$ cat config.mk
export PLATFORM = asap7
export DESIGN_NAME = divider_recompose_mul_flat
export DESIGN_NICKNAME = d
export VERILOG_FILES = /design/src/rtl/divider_pkg.sv /design/src/rtl/divider_recompose_mul_if.sv /design/src/rtl/recompose_abs_diff.sv /design/src/rtl/divider_recompose_mul.sv /design/src/flat_wrapper.sv
export SDC_FILE = /design/constraint.sdc
export NUM_CORES = 1
export LEC_CHECK = 0
export BUFFER_PORTS_ARGS = -buffer_cell BUFx2_ASAP7_75t_R
export CORE_MARGIN = 1.5
export CORE_UTILIZATION = 62
export CORNER = WC
export CTS_BUF_LIST = BUFx8_ASAP7_75t_R
export DETAILED_ROUTE_END_ITERATION = 12
export PLACE_DENSITY_LB_ADDON = 0.08
export SETUP_SLACK_MARGIN = 30.0
export SLEW_MARGIN = 40
export SYNTH_ARGS = -nofsm -noshare
export SYNTH_HDL_FRONTEND = slang
export SYNTH_SLANG_ARGS = --single-unit
$ cat constraint.sdc
# times in ps, capacitances in fF
create_clock -name clk -period 960 [get_ports clk]
set_input_delay 96 -clock clk [delete_from_list [all_inputs] [get_ports clk]]
set_output_delay 96 -clock clk [all_outputs]
set_load 0.5 [all_outputs]
$ cat src/rtl/divider_pkg.sv
// Shared widths, counter width and FSM state encoding for the divider recompose block.
package divider_pkg;

  localparam int unsigned QW = 8;
  localparam int unsigned DW = 8;
  localparam int unsigned NW = 16;
  localparam int unsigned AW = NW + 1;
  localparam int unsigned CW = $clog2(QW);

  typedef enum logic [1:0] {
    IDLE = 2'd0,
    MUL  = 2'd1,
    DONE = 2'd2
  } state_e;

endpackage

$ cat src/rtl/divider_recompose_mul_if.sv
// Producer/consumer handshake bundle for divider_recompose_mul.
// The n_ref/err_abs/err_flag signals exist only when DIV_ERR_CHECK_EN is defined.
interface divider_recompose_mul_if;
  import divider_pkg::*;

  logic          in_valid;
  logic          in_ready;
  logic [QW-1:0] q;
  logic [DW-1:0] d;
  logic [QW-1:0] r;
  logic          out_valid;
  logic          out_ready;
  logic [NW-1:0] n_out;
`ifdef DIV_ERR_CHECK_EN
  logic [NW-1:0] n_ref;
  logic [NW-1:0] err_abs;
  logic          err_flag;

  modport master (output in_valid, q, d, r, n_ref, out_ready,
                  input  in_ready, out_valid, n_out, err_abs, err_flag);
  modport slave  (input  in_valid, q, d, r, n_ref, out_ready,
                  output in_ready, out_valid, n_out, err_abs, err_flag);
`else
  modport master (output in_valid, q, d, r, out_ready,
                  input  in_ready, out_valid, n_out);
  modport slave  (input  in_valid, q, d, r, out_ready,
                  output in_ready, out_valid, n_out);
`endif

endinterface

$ cat src/rtl/recompose_abs_diff.sv
// Combinational NW-bit absolute difference |a-b| with a nonzero indicator.
module recompose_abs_diff
  import divider_pkg::*;
(
  input  logic [NW-1:0] a_i,
  input  logic [NW-1:0] b_i,
  output logic [NW-1:0] abs_c_o,
  output logic          nonzero_c_o
);

  always_comb begin
    abs_c_o     = (a_i >= b_i) ? (a_i - b_i) : (b_i - a_i);
    nonzero_c_o = (a_i != b_i);
  end

endmodule

$ cat src/rtl/divider_recompose_mul.sv
// Sequential shift-add recomposer n_out = q*d + r, one partial product per cycle.
// Optional DIV_ERR_CHECK_EN adds the compare against the original dividend.
module divider_recompose_mul
  import divider_pkg::*;
(
  input  logic                    clk,
  input  logic                    rst,
  divider_recompose_mul_if.slave  bus_io
);

  state_e        state_q, state_d;
  logic [AW-1:0] acc_q, acc_d;
  logic [NW-1:0] d_sh_q, d_sh_d;
  logic [QW-1:0] q_sh_q, q_sh_d;
  logic [CW-1:0] cnt_q, cnt_d;
  logic          in_ready_q, in_ready_d;
  logic          out_valid_q, out_valid_d;
  logic [NW-1:0] n_out_q, n_out_d;
  logic [AW-1:0] acc_step_c;

`ifdef DIV_ERR_CHECK_EN
  logic [NW-1:0] n_ref_q, n_ref_d;
  logic          range_err_q, range_err_d;
  logic [NW-1:0] err_abs_q, err_abs_d;
  logic          err_flag_q, err_flag_d;
  logic [NW-1:0] abs_c;
  logic          nonzero_c;

  // Compare uses the post-step accumulator so the result is ready on the MUL->DONE edge.
  recompose_abs_diff u_abs_diff (
    .a_i         (n_ref_q),
    .b_i         (acc_step_c[NW-1:0]),
    .abs_c_o     (abs_c),
    .nonzero_c_o (nonzero_c)
  );
`endif

  assign acc_step_c = acc_q + (q_sh_q[0] ? AW'(d_sh_q) : AW'(0));

  always_comb begin
    state_d     = state_q;
    acc_d       = acc_q;
    d_sh_d      = d_sh_q;
    q_sh_d      = q_sh_q;
    cnt_d       = cnt_q;
    n_out_d     = n_out_q;
`ifdef DIV_ERR_CHECK_EN
    n_ref_d     = n_ref_q;
    range_err_d = range_err_q;
    err_abs_d   = err_abs_q;
    err_flag_d  = err_flag_q;
`endif

    unique case (state_q)
      IDLE: begin
        if (bus_io.in_valid) begin
          acc_d   = AW'(bus_io.r);
          d_sh_d  = NW'(bus_io.d);
          q_sh_d  = bus_io.q;
          cnt_d   = '0;
          state_d = MUL;
`ifdef DIV_ERR_CHECK_EN
          n_ref_d     = bus_io.n_ref;
          range_err_d = (bus_io.d != '0) && (DW'(bus_io.r) >= bus_io.d);
`endif
        end
      end
      MUL: begin
        acc_d  = acc_step_c;
        d_sh_d = d_sh_q << 1;
        q_sh_d = q_sh_q >> 1;
        cnt_d  = cnt_q + CW'(1);
        if (cnt_q == CW'(QW - 1)) begin
          state_d = DONE;
          n_out_d = acc_step_c[NW-1:0];
`ifdef DIV_ERR_CHECK_EN
          err_abs_d  = abs_c;
          err_flag_d = nonzero_c | range_err_q;
`endif
        end
      end
      DONE: begin
        if (bus_io.out_ready) state_d = IDLE;
      end
      default: state_d = IDLE;
    endcase

    in_ready_d  = (state_d == IDLE);
    out_valid_d = (state_d == DONE);
  end

  always_ff @(posedge clk or posedge rst) begin
    if (rst) begin
      state_q     <= IDLE;
      acc_q       <= '0;
      d_sh_q      <= '0;
      q_sh_q      <= '0;
      cnt_q       <= '0;
      in_ready_q  <= 1'b1;
      out_valid_q <= 1'b0;
      n_out_q     <= '0;
`ifdef DIV_ERR_CHECK_EN
      n_ref_q     <= '0;
      range_err_q <= 1'b0;
      err_abs_q   <= '0;
      err_flag_q  <= 1'b0;
`endif
    end else begin
      state_q     <= state_d;
      acc_q       <= acc_d;
      d_sh_q      <= d_sh_d;
      q_sh_q      <= q_sh_d;
      cnt_q       <= cnt_d;
      in_ready_q  <= in_ready_d;
      out_valid_q <= out_valid_d;
      n_out_q     <= n_out_d;
`ifdef DIV_ERR_CHECK_EN
      n_ref_q     <= n_ref_d;
      range_err_q <= range_err_d;
      err_abs_q   <= err_abs_d;
      err_flag_q  <= err_flag_d;
`endif
    end
  end

  assign bus_io.in_ready  = in_ready_q;
  assign bus_io.out_valid = out_valid_q;
  assign bus_io.n_out     = n_out_q;
`ifdef DIV_ERR_CHECK_EN
  assign bus_io.err_abs   = err_abs_q;
  assign bus_io.err_flag  = err_flag_q;
`endif

  // 255*255+255 fits in NW bits, so the carry bit must never be reached.
  acc_no_overflow_a: assert property (@(posedge clk) disable iff (rst) !acc_q[NW]);

endmodule
$ cat src/flat_wrapper.sv
// flat-port wrapper written by rule: the top's interface ports become plain ports
module divider_recompose_mul_flat import divider_pkg::*;
  (clk, rst, bus_io_in_valid, bus_io_q, bus_io_d, bus_io_r, bus_io_out_ready, bus_io_in_ready, bus_io_out_valid, bus_io_n_out);
  divider_recompose_mul_if bus_io_i ();
  input  logic clk;
  input  logic rst;
  input wire logic [$bits(bus_io_i.in_valid)-1:0] bus_io_in_valid;
  input wire logic [$bits(bus_io_i.q)-1:0] bus_io_q;
  input wire logic [$bits(bus_io_i.d)-1:0] bus_io_d;
  input wire logic [$bits(bus_io_i.r)-1:0] bus_io_r;
  input wire logic [$bits(bus_io_i.out_ready)-1:0] bus_io_out_ready;
  output wire logic [$bits(bus_io_i.in_ready)-1:0] bus_io_in_ready;
  output wire logic [$bits(bus_io_i.out_valid)-1:0] bus_io_out_valid;
  output wire logic [$bits(bus_io_i.n_out)-1:0] bus_io_n_out;
  assign bus_io_i.in_valid = bus_io_in_valid;
  assign bus_io_i.q = bus_io_q;
  assign bus_io_i.d = bus_io_d;
  assign bus_io_i.r = bus_io_r;
  assign bus_io_i.out_ready = bus_io_out_ready;
  assign bus_io_in_ready = bus_io_i.in_ready;
  assign bus_io_out_valid = bus_io_i.out_valid;
  assign bus_io_n_out = bus_io_i.n_out;
  divider_recompose_mul u_core (.clk(clk), .rst(rst), .bus_io(bus_io_i));
endmodule
==> results of run 1 <==
[registers in the layout, summed over array words and instances, names as in the netlist]
name / count
u_core.bus_io.in_ready: 1
u_core.bus_io.out_valid: 1
u_core.bus_io.n_out: 16
u_core.cnt_q: 3
u_core.d_sh_q: 16
u_core.state_q: 1
u_core.q_sh_q: 8
u_core.acc_q: 16
[power breakdown]
group          internal [W]  switching, W  total (W)
clock             0.0000289     0.0000221  0.0000510
sequential         0.000104     0.0000479   0.000152
combinational      0.000180      0.000157   0.000337
total              0.000313      0.000227   0.000540
[kinds of logic (layout without fill, tap and decap cells)]
family	after synthesis	in the layout	share of synthesized area (%)
XOR/XNOR	31	31	7.25
flip-flops	62	62	34.0
AO/OA/AOI/OAI	147	147	27.8
adder cells (fa/ha/maj)	5	5	1.05
buffers and inverters	110	128	10.4
other	1	62	0.0632
AND/OR/NAND/NOR	142	142	19.5
[worst max-delay path, cell delays in order, from the launching register on]
cell         delay, ps
DFFASRHQNx1        107
BUFx4               65
BUFx12f             38
BUFx12f             40
OR5x1               81
AND3x2              42
OA211x2             60
AO221x1             52
OR4x1               55
OA211x2             58
[per-stage QoR]
step           setup WS [ps]  util [%]
2_1_floorplan            241         -
3_3_place_gp             320      67.7
3_5_place_dp             340      68.0
4_1_cts                  337      69.9
5_1_grt                  329      70.4
6_report                 337      70.4
[Yosys cell counts (all sizes together), types with 6 or more instances]
cell	number
AND3	14
AOI22	15
AO21	22
NAND2	18
AO22	13
AOI21	14
AND2	21
NOR2	27
XNOR2	29
INV	56
OR5	7
OA21	16
OR3	19
OAI21	7
NOR3	6
OA211	13
DFFASRHQN	62
OR4	10
AO211	6
AO32	8
OR2	17
BUF	54
OAI22	13
[per-layer routing]
layer / share of wire, % / up-vias / GRT usage (%)
M1: - / 1810 / -
M2: 41 / 2642 / 22.2
M3: 47 / 284 / 16.3
M4: 10 / 26 / 2.28
M5: 1.7 / 0 / 1.79
M6: 0 / 0 / 0
M7: 0 / - / 0
[layout make-up]
type / instances / area (sq um) / area share (%)
clock buffers: 10 / 1.75 / 2.30
clock inverters: 6 / 0.350 / 0.460
inverters: 56 / 2.51 / 3.30
multi-input cells: 325 / 38.4 / 50.5
flip-flops and latches: 62 / 23.5 / 30.9
well taps: 76 / 2.22 / 2.91
tie cells: 62 / 2.71 / 3.57
repair buffers: 56 / 4.58 / 6.02
[final timing paths]
| check | depth (start not counted) | to | startpoint |
|---|---|---|---|
| max | 9 | u_core.bus_io.n_out[11] | u_core.q_sh_q[0] |
| min | 2 | u_core.acc_q[0] | rst |
| max reg2reg | 9 | u_core.bus_io.n_out[11] | u_core.q_sh_q[0] |
| min reg2reg | 1 | u_core.q_sh_q[1] | u_core.q_sh_q[1] |
| max in group asynchronous | 3 | u_core.d_sh_q[12] | rst |
| min in group clk | 2 | u_core.q_sh_q[7] | bus_io_q[7] |
==> summary.txt, run 1 <==
Floorplanning
  – Die area: 184 sq um
  – Chip width: between 10 and 15 microns
  – Die Span Y: between 10 and 15 microns
  – Ports: 46
  – Starting Density: around 64%
  – Row count: 38
  – Core Region: 108 sq um

Synth
  – Post-synthesis register bit count: between 60 and 70
  – Share of the synthesized area in the top cell type: about a third
  – Yosys warnings: 1
  – Area leader, netlist: DFFASRHQNx1
  – Synth area leaders: DFFASRHQNx1, XNOR2x2, BUFx2
  – Main synth FF type: DFFASRHQNx1
  – Cells after Synth: around 500
  – Cell area after synthesis: just under 70 sq um
  – Distinct cell type count after synthesis: 47
  – Avg Inst Size Synth: around 0.14 sq um
  – Asr flop ratio synth: between 90% and 100%
  – Post-synthesis sequential area ratio: between 30% and 40%

Timing
  – Worst-Margin Slew: approximately 180 ps
  – Final hold violations: 0
  – Slew Viols, Final: 0
  – Fin crit period: ~620 ps
  – Hold Slack: 50.4 ps
  – RSZ-0062 raised after global routing: no
  – Worst Clk Skew: 5.25 ps
  – Slew headroom: between 40% and 50%
  – Tcrit/Tclk final: roughly two thirds
  – Fmax: approximately 1.6 GHz
  – Endpoints failing setup: 0
  – Setup_tns: 0 ps

Finish
  – Final Non-Filler Cells: ~650
  – Number of antenna diodes: 0
  – Fin area: between 70 and 80 sq um
  – Commonest cells after routing, fill and taps aside: DFFASRHQNx1, TIEHIx1, INVx1, BUFx2, NOR2x1
  – Final net count: 601
  – Fraction of layout cells with a size suffix above 1: between 30 and 40%
  – Area delta synth->final: 9.93%
  – Fillers: 570

Clock network
  – CTS Sinks: 62
  – Worst skew pair latency: around 76 ps
  – # resized after CTS: 0
  – CTS max path bufs: 2
  – Clock tree root buffer cell: BUFx8
  – Clock slew seen by the registers of the worst setup and hold paths: around 22 ps
  – CTS H-tree depth: 3
  – TritonCTS Buffers: 9
  – CTS tree: built
  – Hold_buf cts: 0
  – Postcts setup bufs: 0

Pwr
  – LEAKAGE: slightly below 700 nW
  – Pwr Density: 7100 nW/um^2
  – Peak VDD IR: around 3.2 mV
  – Total Power: between 0.0005 and 0.0006 W

Place
  – Final RePlAce weighted congestion: roughly 0.56
  – Hpwl dp: just under 1000 microns
  – Post-DP Area: 73.4 sq um
  – Dpl cells: ~640
  – I/O Buffers: 45

Drt
  – Final ANT Viol Nets: 0
  – Wl on M2: around 530 microns
  – Final wirelength: 1300 microns
  – DR WL M3: about 610 microns
  – DR vias: 4762
  – Iteration-0 DRC Markers: 134
  – DR pass1 iterations: 4
  – Vias per cell: 7.29
  – DRC Markers: 0
  – Wirelength per Cell: roughly 2 microns
  – M4 Wirelength: approximately 130 microns

Setup path
  – Reg-to-reg slack, setup: about 340 ps
  – CP Data Arrival Time: 687 ps
  – Worst-path fanout max: 26
  – Critical Path RT: 1024 ps
  – Startpoint class of the critical path: flop
  – Critical path type: flop to flop
  – Nature of the critical path endpoint: flop

Run status
  – Run status: completed

Global routing
  – Tot GR Track Use: between 8 and 9%
  – First-pass GRT wire length: between 2000 and 2500 microns
  – Number of global-route vias before repair: between 4000 and 5000
  – Gr ovfl total: 0
  – Largest net degree at the start of global routing: 55

Hold path
  – Hold/Removal Path Class: primary input to asynchronous set/reset pin

Job
  – Max_cap viols: 0
Power figures use the tool's default switching activity.
==> inputs of run 2 (changes only) <==
- CORE_UTILIZATION: 62 -> 56
- clock period: 960 -> 516 ps (I/O delays scaled with it)
==> summary.txt, run 2 (synthesis gave the netlist of run 1 again) <==
Run status
  – Run status: finished with violations
  – Failing checks: negative setup slack

Clock network
  – CTS max path bufs: 2
  – CTS tree: built
  – Clock tree root buffer cell: BUFx8
  – Clock slew seen by the registers of the worst setup and hold paths: about 24 ps
  – TritonCTS Buffers: 9
  – CTS Sinks: between 60 and 70
  – CTS H-tree depth: 3
  – Worst skew pair latency: 76 ps

Timing
  – Fmax: between 1.5 and 2 GHz
  – Final hold violations: 0
  – Endpoints failing setup: 18
  – Worst Clk Skew: ~4.5 ps
  – Setup WS post-layout: -27.6 ps
  – Tcrit/Tclk final: 105%
  – Fin crit period: 544 ps
  – Slew Viols, Final: 0
  – Slew headroom: approximately 45%
  – RSZ-0062 raised after global routing: yes
  – Worst-Margin Slew: around 180 ps

Place
  – I/O Buffers: between 40 and 50
  – Dpl cells: about 700
  – Pre-CTS setup slack: -35.4 ps
  – Hpwl dp: about 1100 microns
  – Final RePlAce weighted congestion: approximately 0.6

Finish
  – Commonest cells after routing, fill and taps aside: BUFx2, DFFASRHQNx1, TIEHIx1, INVx1
  – Area delta synth->final: 20.2%
  – Final net count: about 680
  – Number of antenna diodes: 0
  – Fillers: 641
  – Final Non-Filler Cells: ~740
  – Post-Route Utilization: 69.6%
  – Leading cell type in the layout, fill and taps excluded: BUFx2
  – Fraction of layout cells with a size suffix above 1: 42.3%

Drt
  – Final wirelength: about 1400 microns
  – Final ANT Viol Nets: 0
  – Vias per cell: roughly 7.0
  – Wirelength per Cell: approximately 1.9 microns
  – DRC Markers: 0
  – DR vias: 5194
  – DR pass1 iterations: 4
  – Iteration-0 DRC Markers: about 140

Pwr
  – LEAKAGE: a little over 800 nW
  – Peak VDD IR: 8.20 mV
  – Pwr Density: between 10000 and 15000 nW/um^2

Global routing
  – Tot GR Track Use: a little under 9%
  – Number of global-route vias before repair: about 4600
  – First-pass GRT wire length: roughly 2300 microns
  – Gr ovfl total: 0
  – Largest net degree at the start of global routing: 54

Setup path
  – CP Data Arrival Time: between 500 and 600 ps
  – Startpoint class of the critical path: flop
  – Reg2reg start: u_core.q_sh_q[0]
  – Crit-path cells: OR3x1, FAx1, INVx1, OR3x1, AO31x2, AO222x2, AO211x2, XNOR2x2, OAI22x1
  – WP buf/inv: 1
  – CP max stage cell: DFFASRHQNx1
  – Nature of the critical path endpoint: flop
  – Critical Path Max Stage Delay: around 100 ps
  – Worst r2r dst: u_core.acc_q[14]
  – R2R depth: 9
  – Crit path max-delay family: compound AO/OA/AOI/OAI gates
  – Critical path type: flop to flop
  – Reg-to-reg slack, setup: -28 ps
  – Most frequent CP cell: OR3x1
  – Timing endpoint of the critical path: u_core.acc_q[14]
  – Critical Path RT: between 500 and 600 ps
  – Crit path from: u_core.q_sh_q[0]
  – Worst-path fanout max: 4
  – Critical Path Stages: 9

Floorplanning
  – Chip width: roughly 14 microns
  – Row count: 40
  – Ports: 46
  – Die Span Y: ~14 microns
  – Core Region: 120 sq um
  – Die area: 199 sq um
  – Starting Density: 57.9%

Job
  – Max_cap viols: 0

Hold path
  – Hold/Removal Path Class: primary input to flop
  – Worst Hold Launch: bus_io_out_ready
run 2: cell types whose count changed in the layout (fill, tap and decap cells not counted), sizes merged:
cell and delta:
INV +1, BUF +79
run 2: worst min-delay path by stage:
stage	depth (start not counted)	slack (ps)	end
2_1_floorplan	2	66	u_core.bus_io.out_valid
3_3_place_gp	1	82	u_core.q_sh_q[5]
3_5_place_dp	1	83	u_core.q_sh_q[6]
4_1_cts	3	6	u_core.bus_io.out_valid
5_1_grt	3	4	u_core.bus_io.out_valid
6_report	3	7	u_core.bus_io.out_valid
run 2: layout make-up:
| class | count | area, sq um | area share (%) |
|---|---|---|---|
| clock buffers | 9 | 1.57 | 1.89 |
| tie cells | 62 | 2.71 | 3.26 |
| inverters | 56 | 2.52 | 3.03 |
| flip-flops and latches | 62 | 23.5 | 28.3 |
| well taps | 80 | 2.33 | 2.81 |
| clock inverters | 7 | 0.598 | 0.719 |
| repair buffers | 136 | 11.1 | 13.3 |
| multi-input cells | 325 | 38.9 | 46.7 |
run 2: stage by stage:
step	setup TNS [ps]	instance area [sq um]	total power, W	hold slack [ps]
2_1_floorplan	-1200	72.5	0.000881	66.2
3_3_place_gp	-262	79.0	0.000978	81.8
3_5_place_dp	-369	79.1	0.000988	82.9
4_1_cts	-256	82.1	0.00110	5.61
5_1_grt	-503	83.2	0.00116	4.36
6_report	-288	83.2	0.00112	7.21
run 2: metal layers:
layer  vias to the layer above  share of wire, %  wire [microns]  track usage (%)
M3                         287                47             675             16.6
M4                          34               8.3             119             1.88
M2                        2905                42             598             22.2
M5                           0               2.4              35             2.53
M6                           0                 0               0                0
M7                           -                 0               0                0
M1                        1968                 -               -                -
run 2: where the power goes:
| group | total (W) | internal [W] | switching [W] |
|---|---|---|---|
| registers | 0.000252 | 0.000193 | 0.0000596 |
| logic | 0.000766 | 0.000411 | 0.000355 |
| clock network | 0.0000988 | 0.0000516 | 0.0000472 |
| total | 0.00112 | 0.000655 | 0.000461 |
run 2: worst reg2reg max path: stages, from the launching register on:
cell and delay, ps:
DFFASRHQNx1 104, OR3x1 58, FAx1 41, INVx1 40, OR3x1 56, AO31x2 35
AO222x2 66, AO211x2 39, XNOR2x2 45, OAI22x1 22
run 2: repair_timing:
| action | CTS | global route |
|---|---|---|
| hold buffers | 0 | 1 |
| setup endpoints to repair | 23 | 23 |
| cloned | 2 | 0 |
| resized for setup | 13 | 6 |
| pin swaps | 12 | 12 |
| endpoints found under the hold margin | 0 | 7 |
| setup buffers | 2 | 2 |
==> inputs of run 3 (changes only) <==
- clock period: 516 -> 460 ps (I/O delays scaled with it)
==> summary.txt, run 3 (synthesis gave the netlist of run 1 again) <==
Timing
  – Fin crit period: 560 ps
  – Setup WS post-layout: -100 ps
  – Worst Clk Skew: 4.06 ps
  – Endpoints failing setup: 28
  – RSZ-0062 raised after global routing: yes
  – Worst-Margin Slew: approximately 170 ps
  – Slew Viols, Final: 0
  – Slew headroom: 46.4%
  – Final hold violations: 0
  – Fmax: around 1.8 GHz
  – Tcrit/Tclk final: 122%
  – Hold Slack: 4.44 ps

Finish
  – Number of antenna diodes: 0
  – Leading cell type in the layout, fill and taps excluded: BUFx2
  – Commonest cells after routing, fill and taps aside: BUFx2, DFFASRHQNx1, TIEHIx1, INVx1
  – Register area: approximately 24 sq um
  – Area taken by multi-input logic gates: between 30 and 40 sq um
  – Area delta synth->final: 27.8%
  – Fraction of layout cells with a size suffix above 1: a little under half
  – Fin area: 88.4 sq um
  – Fillers: 612
  – Final net count: 739

Pwr
  – Switching pwr: 0.000535 W
  – Int Power: between 0.0008 and 0.0009 W
  – Sw frac: about 40%
  – LEAKAGE: approximately 900 nW
  – Peak VDD IR: around 8.6 mV
  – Pwr Density: about 15000 nW/um^2
  – Comb pwr share: between 70 and 80%
  – Clock share of power: 7.6%
  – Sequential power share: 19.8%

Floorplanning
  – Core Region: around 120 sq um
  – Die area: 199 sq um
  – Die Span Y: between 10 and 15 microns
  – Ports: 46
  – Row count: 40
  – Starting Density: between 50% and 60%
  – Chip width: about 14 microns

Clock network
  – Clock slew seen by the registers of the worst setup and hold paths: roughly 22 ps
  – Clock tree root buffer cell: BUFx8
  – CTS max path bufs: 2
  – CTS H-tree depth: 3
  – CTS Sinks: 62
  – CTS tree: built
  – Worst skew pair latency: between 70 and 80 ps
  – TritonCTS Buffers: 9

Drt
  – M4 Wirelength: around 150 microns
  – DR vias: roughly 5400
  – Final ANT Viol Nets: 0
  – DRC Markers: 0
  – DR WL M3: ~700 microns
  – Wl on M2: roughly 600 microns
  – Final wirelength: 1480 microns
  – DR pass1 iterations: 4
  – Wirelength per Cell: approximately 1.9 microns
  – Iteration-0 DRC Markers: between 100 and 150
  – Vias per cell: 6.85

Place
  – Final RePlAce weighted congestion: 0.575
  – I/O Buffers: 45
  – Post-DP Area: 83.0 sq um
  – Hpwl dp: between 1000 and 1500 microns

Job
  – Max_cap viols: 0

Setup path
  – Worst-path fanout max: 4
  – Nature of the critical path endpoint: flop
  – Critical Path Max Stage Delay: ~110 ps
  – Startpoint class of the critical path: flop
  – CP Data Arrival Time: 599 ps
  – Most frequent CP cell: OR3x1
  – Critical path type: flop to flop
  – Crit-path cells: OR3x1, FAx1, INVx1, OR3x1, AO31x2, AO222x2, AO211x2, XNOR2x2, OAI22x1
  – Critical Path RT: ~500 ps
  – CP max stage cell: DFFASRHQNx1

Global routing
  – First-pass GRT wire length: 2400 microns
  – Gr ovfl total: 0
  – Largest net degree at the start of global routing: 40
  – Number of global-route vias before repair: between 4000 and 5000
  – Tot GR Track Use: roughly 9.2%

Hold path
  – Hold/Removal Path Class: primary input to flop

Run status
  – Failing checks: negative setup slack
  – Run status: finished with violations
[run 3: cell count changes in the layout (fill, tap and decap cells not counted), sizes merged]
cell,delta
INV,-1
BUF,+58
[run 3: metrics by stage]
| stage | total power [W] | util, % | setup TNS (ps) | setup slack, ps | instances |
|---|---|---|---|---|---|
| 2_1_floorplan | 0.000989 | - | -2184 | -191 | 559 |
| 3_3_place_gp | 0.00117 | 69.5 | -1390 | -83.3 | 758 |
| 3_5_place_dp | 0.00118 | 69.5 | -1535 | -92.4 | 758 |
| 4_1_cts | 0.00132 | 72.8 | -1411 | -90.9 | 785 |
| 5_1_grt | 0.00140 | 74.0 | -2019 | -114 | 794 |
| 6_report | 0.00134 | 74.0 | -1722 | -100 | 794 |
[run 3: worst max-delay path, delay by kind of cell (launching register included)]
kind,cells,cell delay [ps]
AOI/OAI and AO/OA,4,163
and+or+nand+nor,2,120
DFF,1,110
xor gates and xnor gates,1,45
adders and majority gates,1,44
buffers and inverters,1,41
[run 3: repair_timing]
| item | in CTS | in global routing |
|---|---|---|
| gates cloned | 1 | 1 |
| endpoints found under the hold margin | 0 | 5 |
| endpoints found under the setup margin | 27 | 29 |
| setup buffers | 11 | 4 |
| pin swaps | 33 | 21 |
| hold buffers | 0 | 2 |
| resized for setup | 24 | 10 |
[run 3: power by group through the flow]
stage / sequential (W) / clock (W) / combinational [W]
after floorplan: 0.000253 / 0 / 0.000736
after detailed placement: 0.000268 / 0 / 0.000912
final: 0.000266 / 0.000102 / 0.000976
after global placement: 0.000266 / 0 / 0.000901
after CTS: 0.000266 / 0.000103 / 0.000951
after global routing: 0.000271 / 0.000108 / 0.00102
[run 3: routing by layer]
layer / global-route usage, % / share of wire [%] / up-vias
M1: - / - / 2084
M2: 23.1 / 40 / 2992
M3: 17.8 / 48 / 333
M4: 2.26 / 10 / 32
M5: 2.12 / 1.9 / 0
M6: 0 / 0 / 0
M7: 0 / 0 / -
[run 3: path summary, 6_finish.rpt]
check / from / endpoint / slack, ps / cells after the start
setup / recovery: u_core.q_sh_q[0] / u_core.acc_q[14] / -100 / 9
hold / removal: bus_io_out_ready / u_core.bus_io.out_valid / 4 / 3
setup reg to reg: u_core.q_sh_q[0] / u_core.acc_q[14] / -100 / 9
hold reg to reg: u_core.q_sh_q[6] / u_core.q_sh_q[6] / 83 / 1
max in group asynchronous: rst / u_core.d_sh_q[11] / 299 / 6
min in group asynchronous: rst / u_core.bus_io.in_ready / 25 / 4
[run 3: layout make-up]
class                   count  area share (%)
multi-input cells         325            44.2
flip-flops and latches     62            26.6
repair buffers            194            18.5
tie cells                  62            3.07
inverters                  56            2.82
well taps                  80            2.64
clock buffers               9            1.78
clock inverters             6           0.429
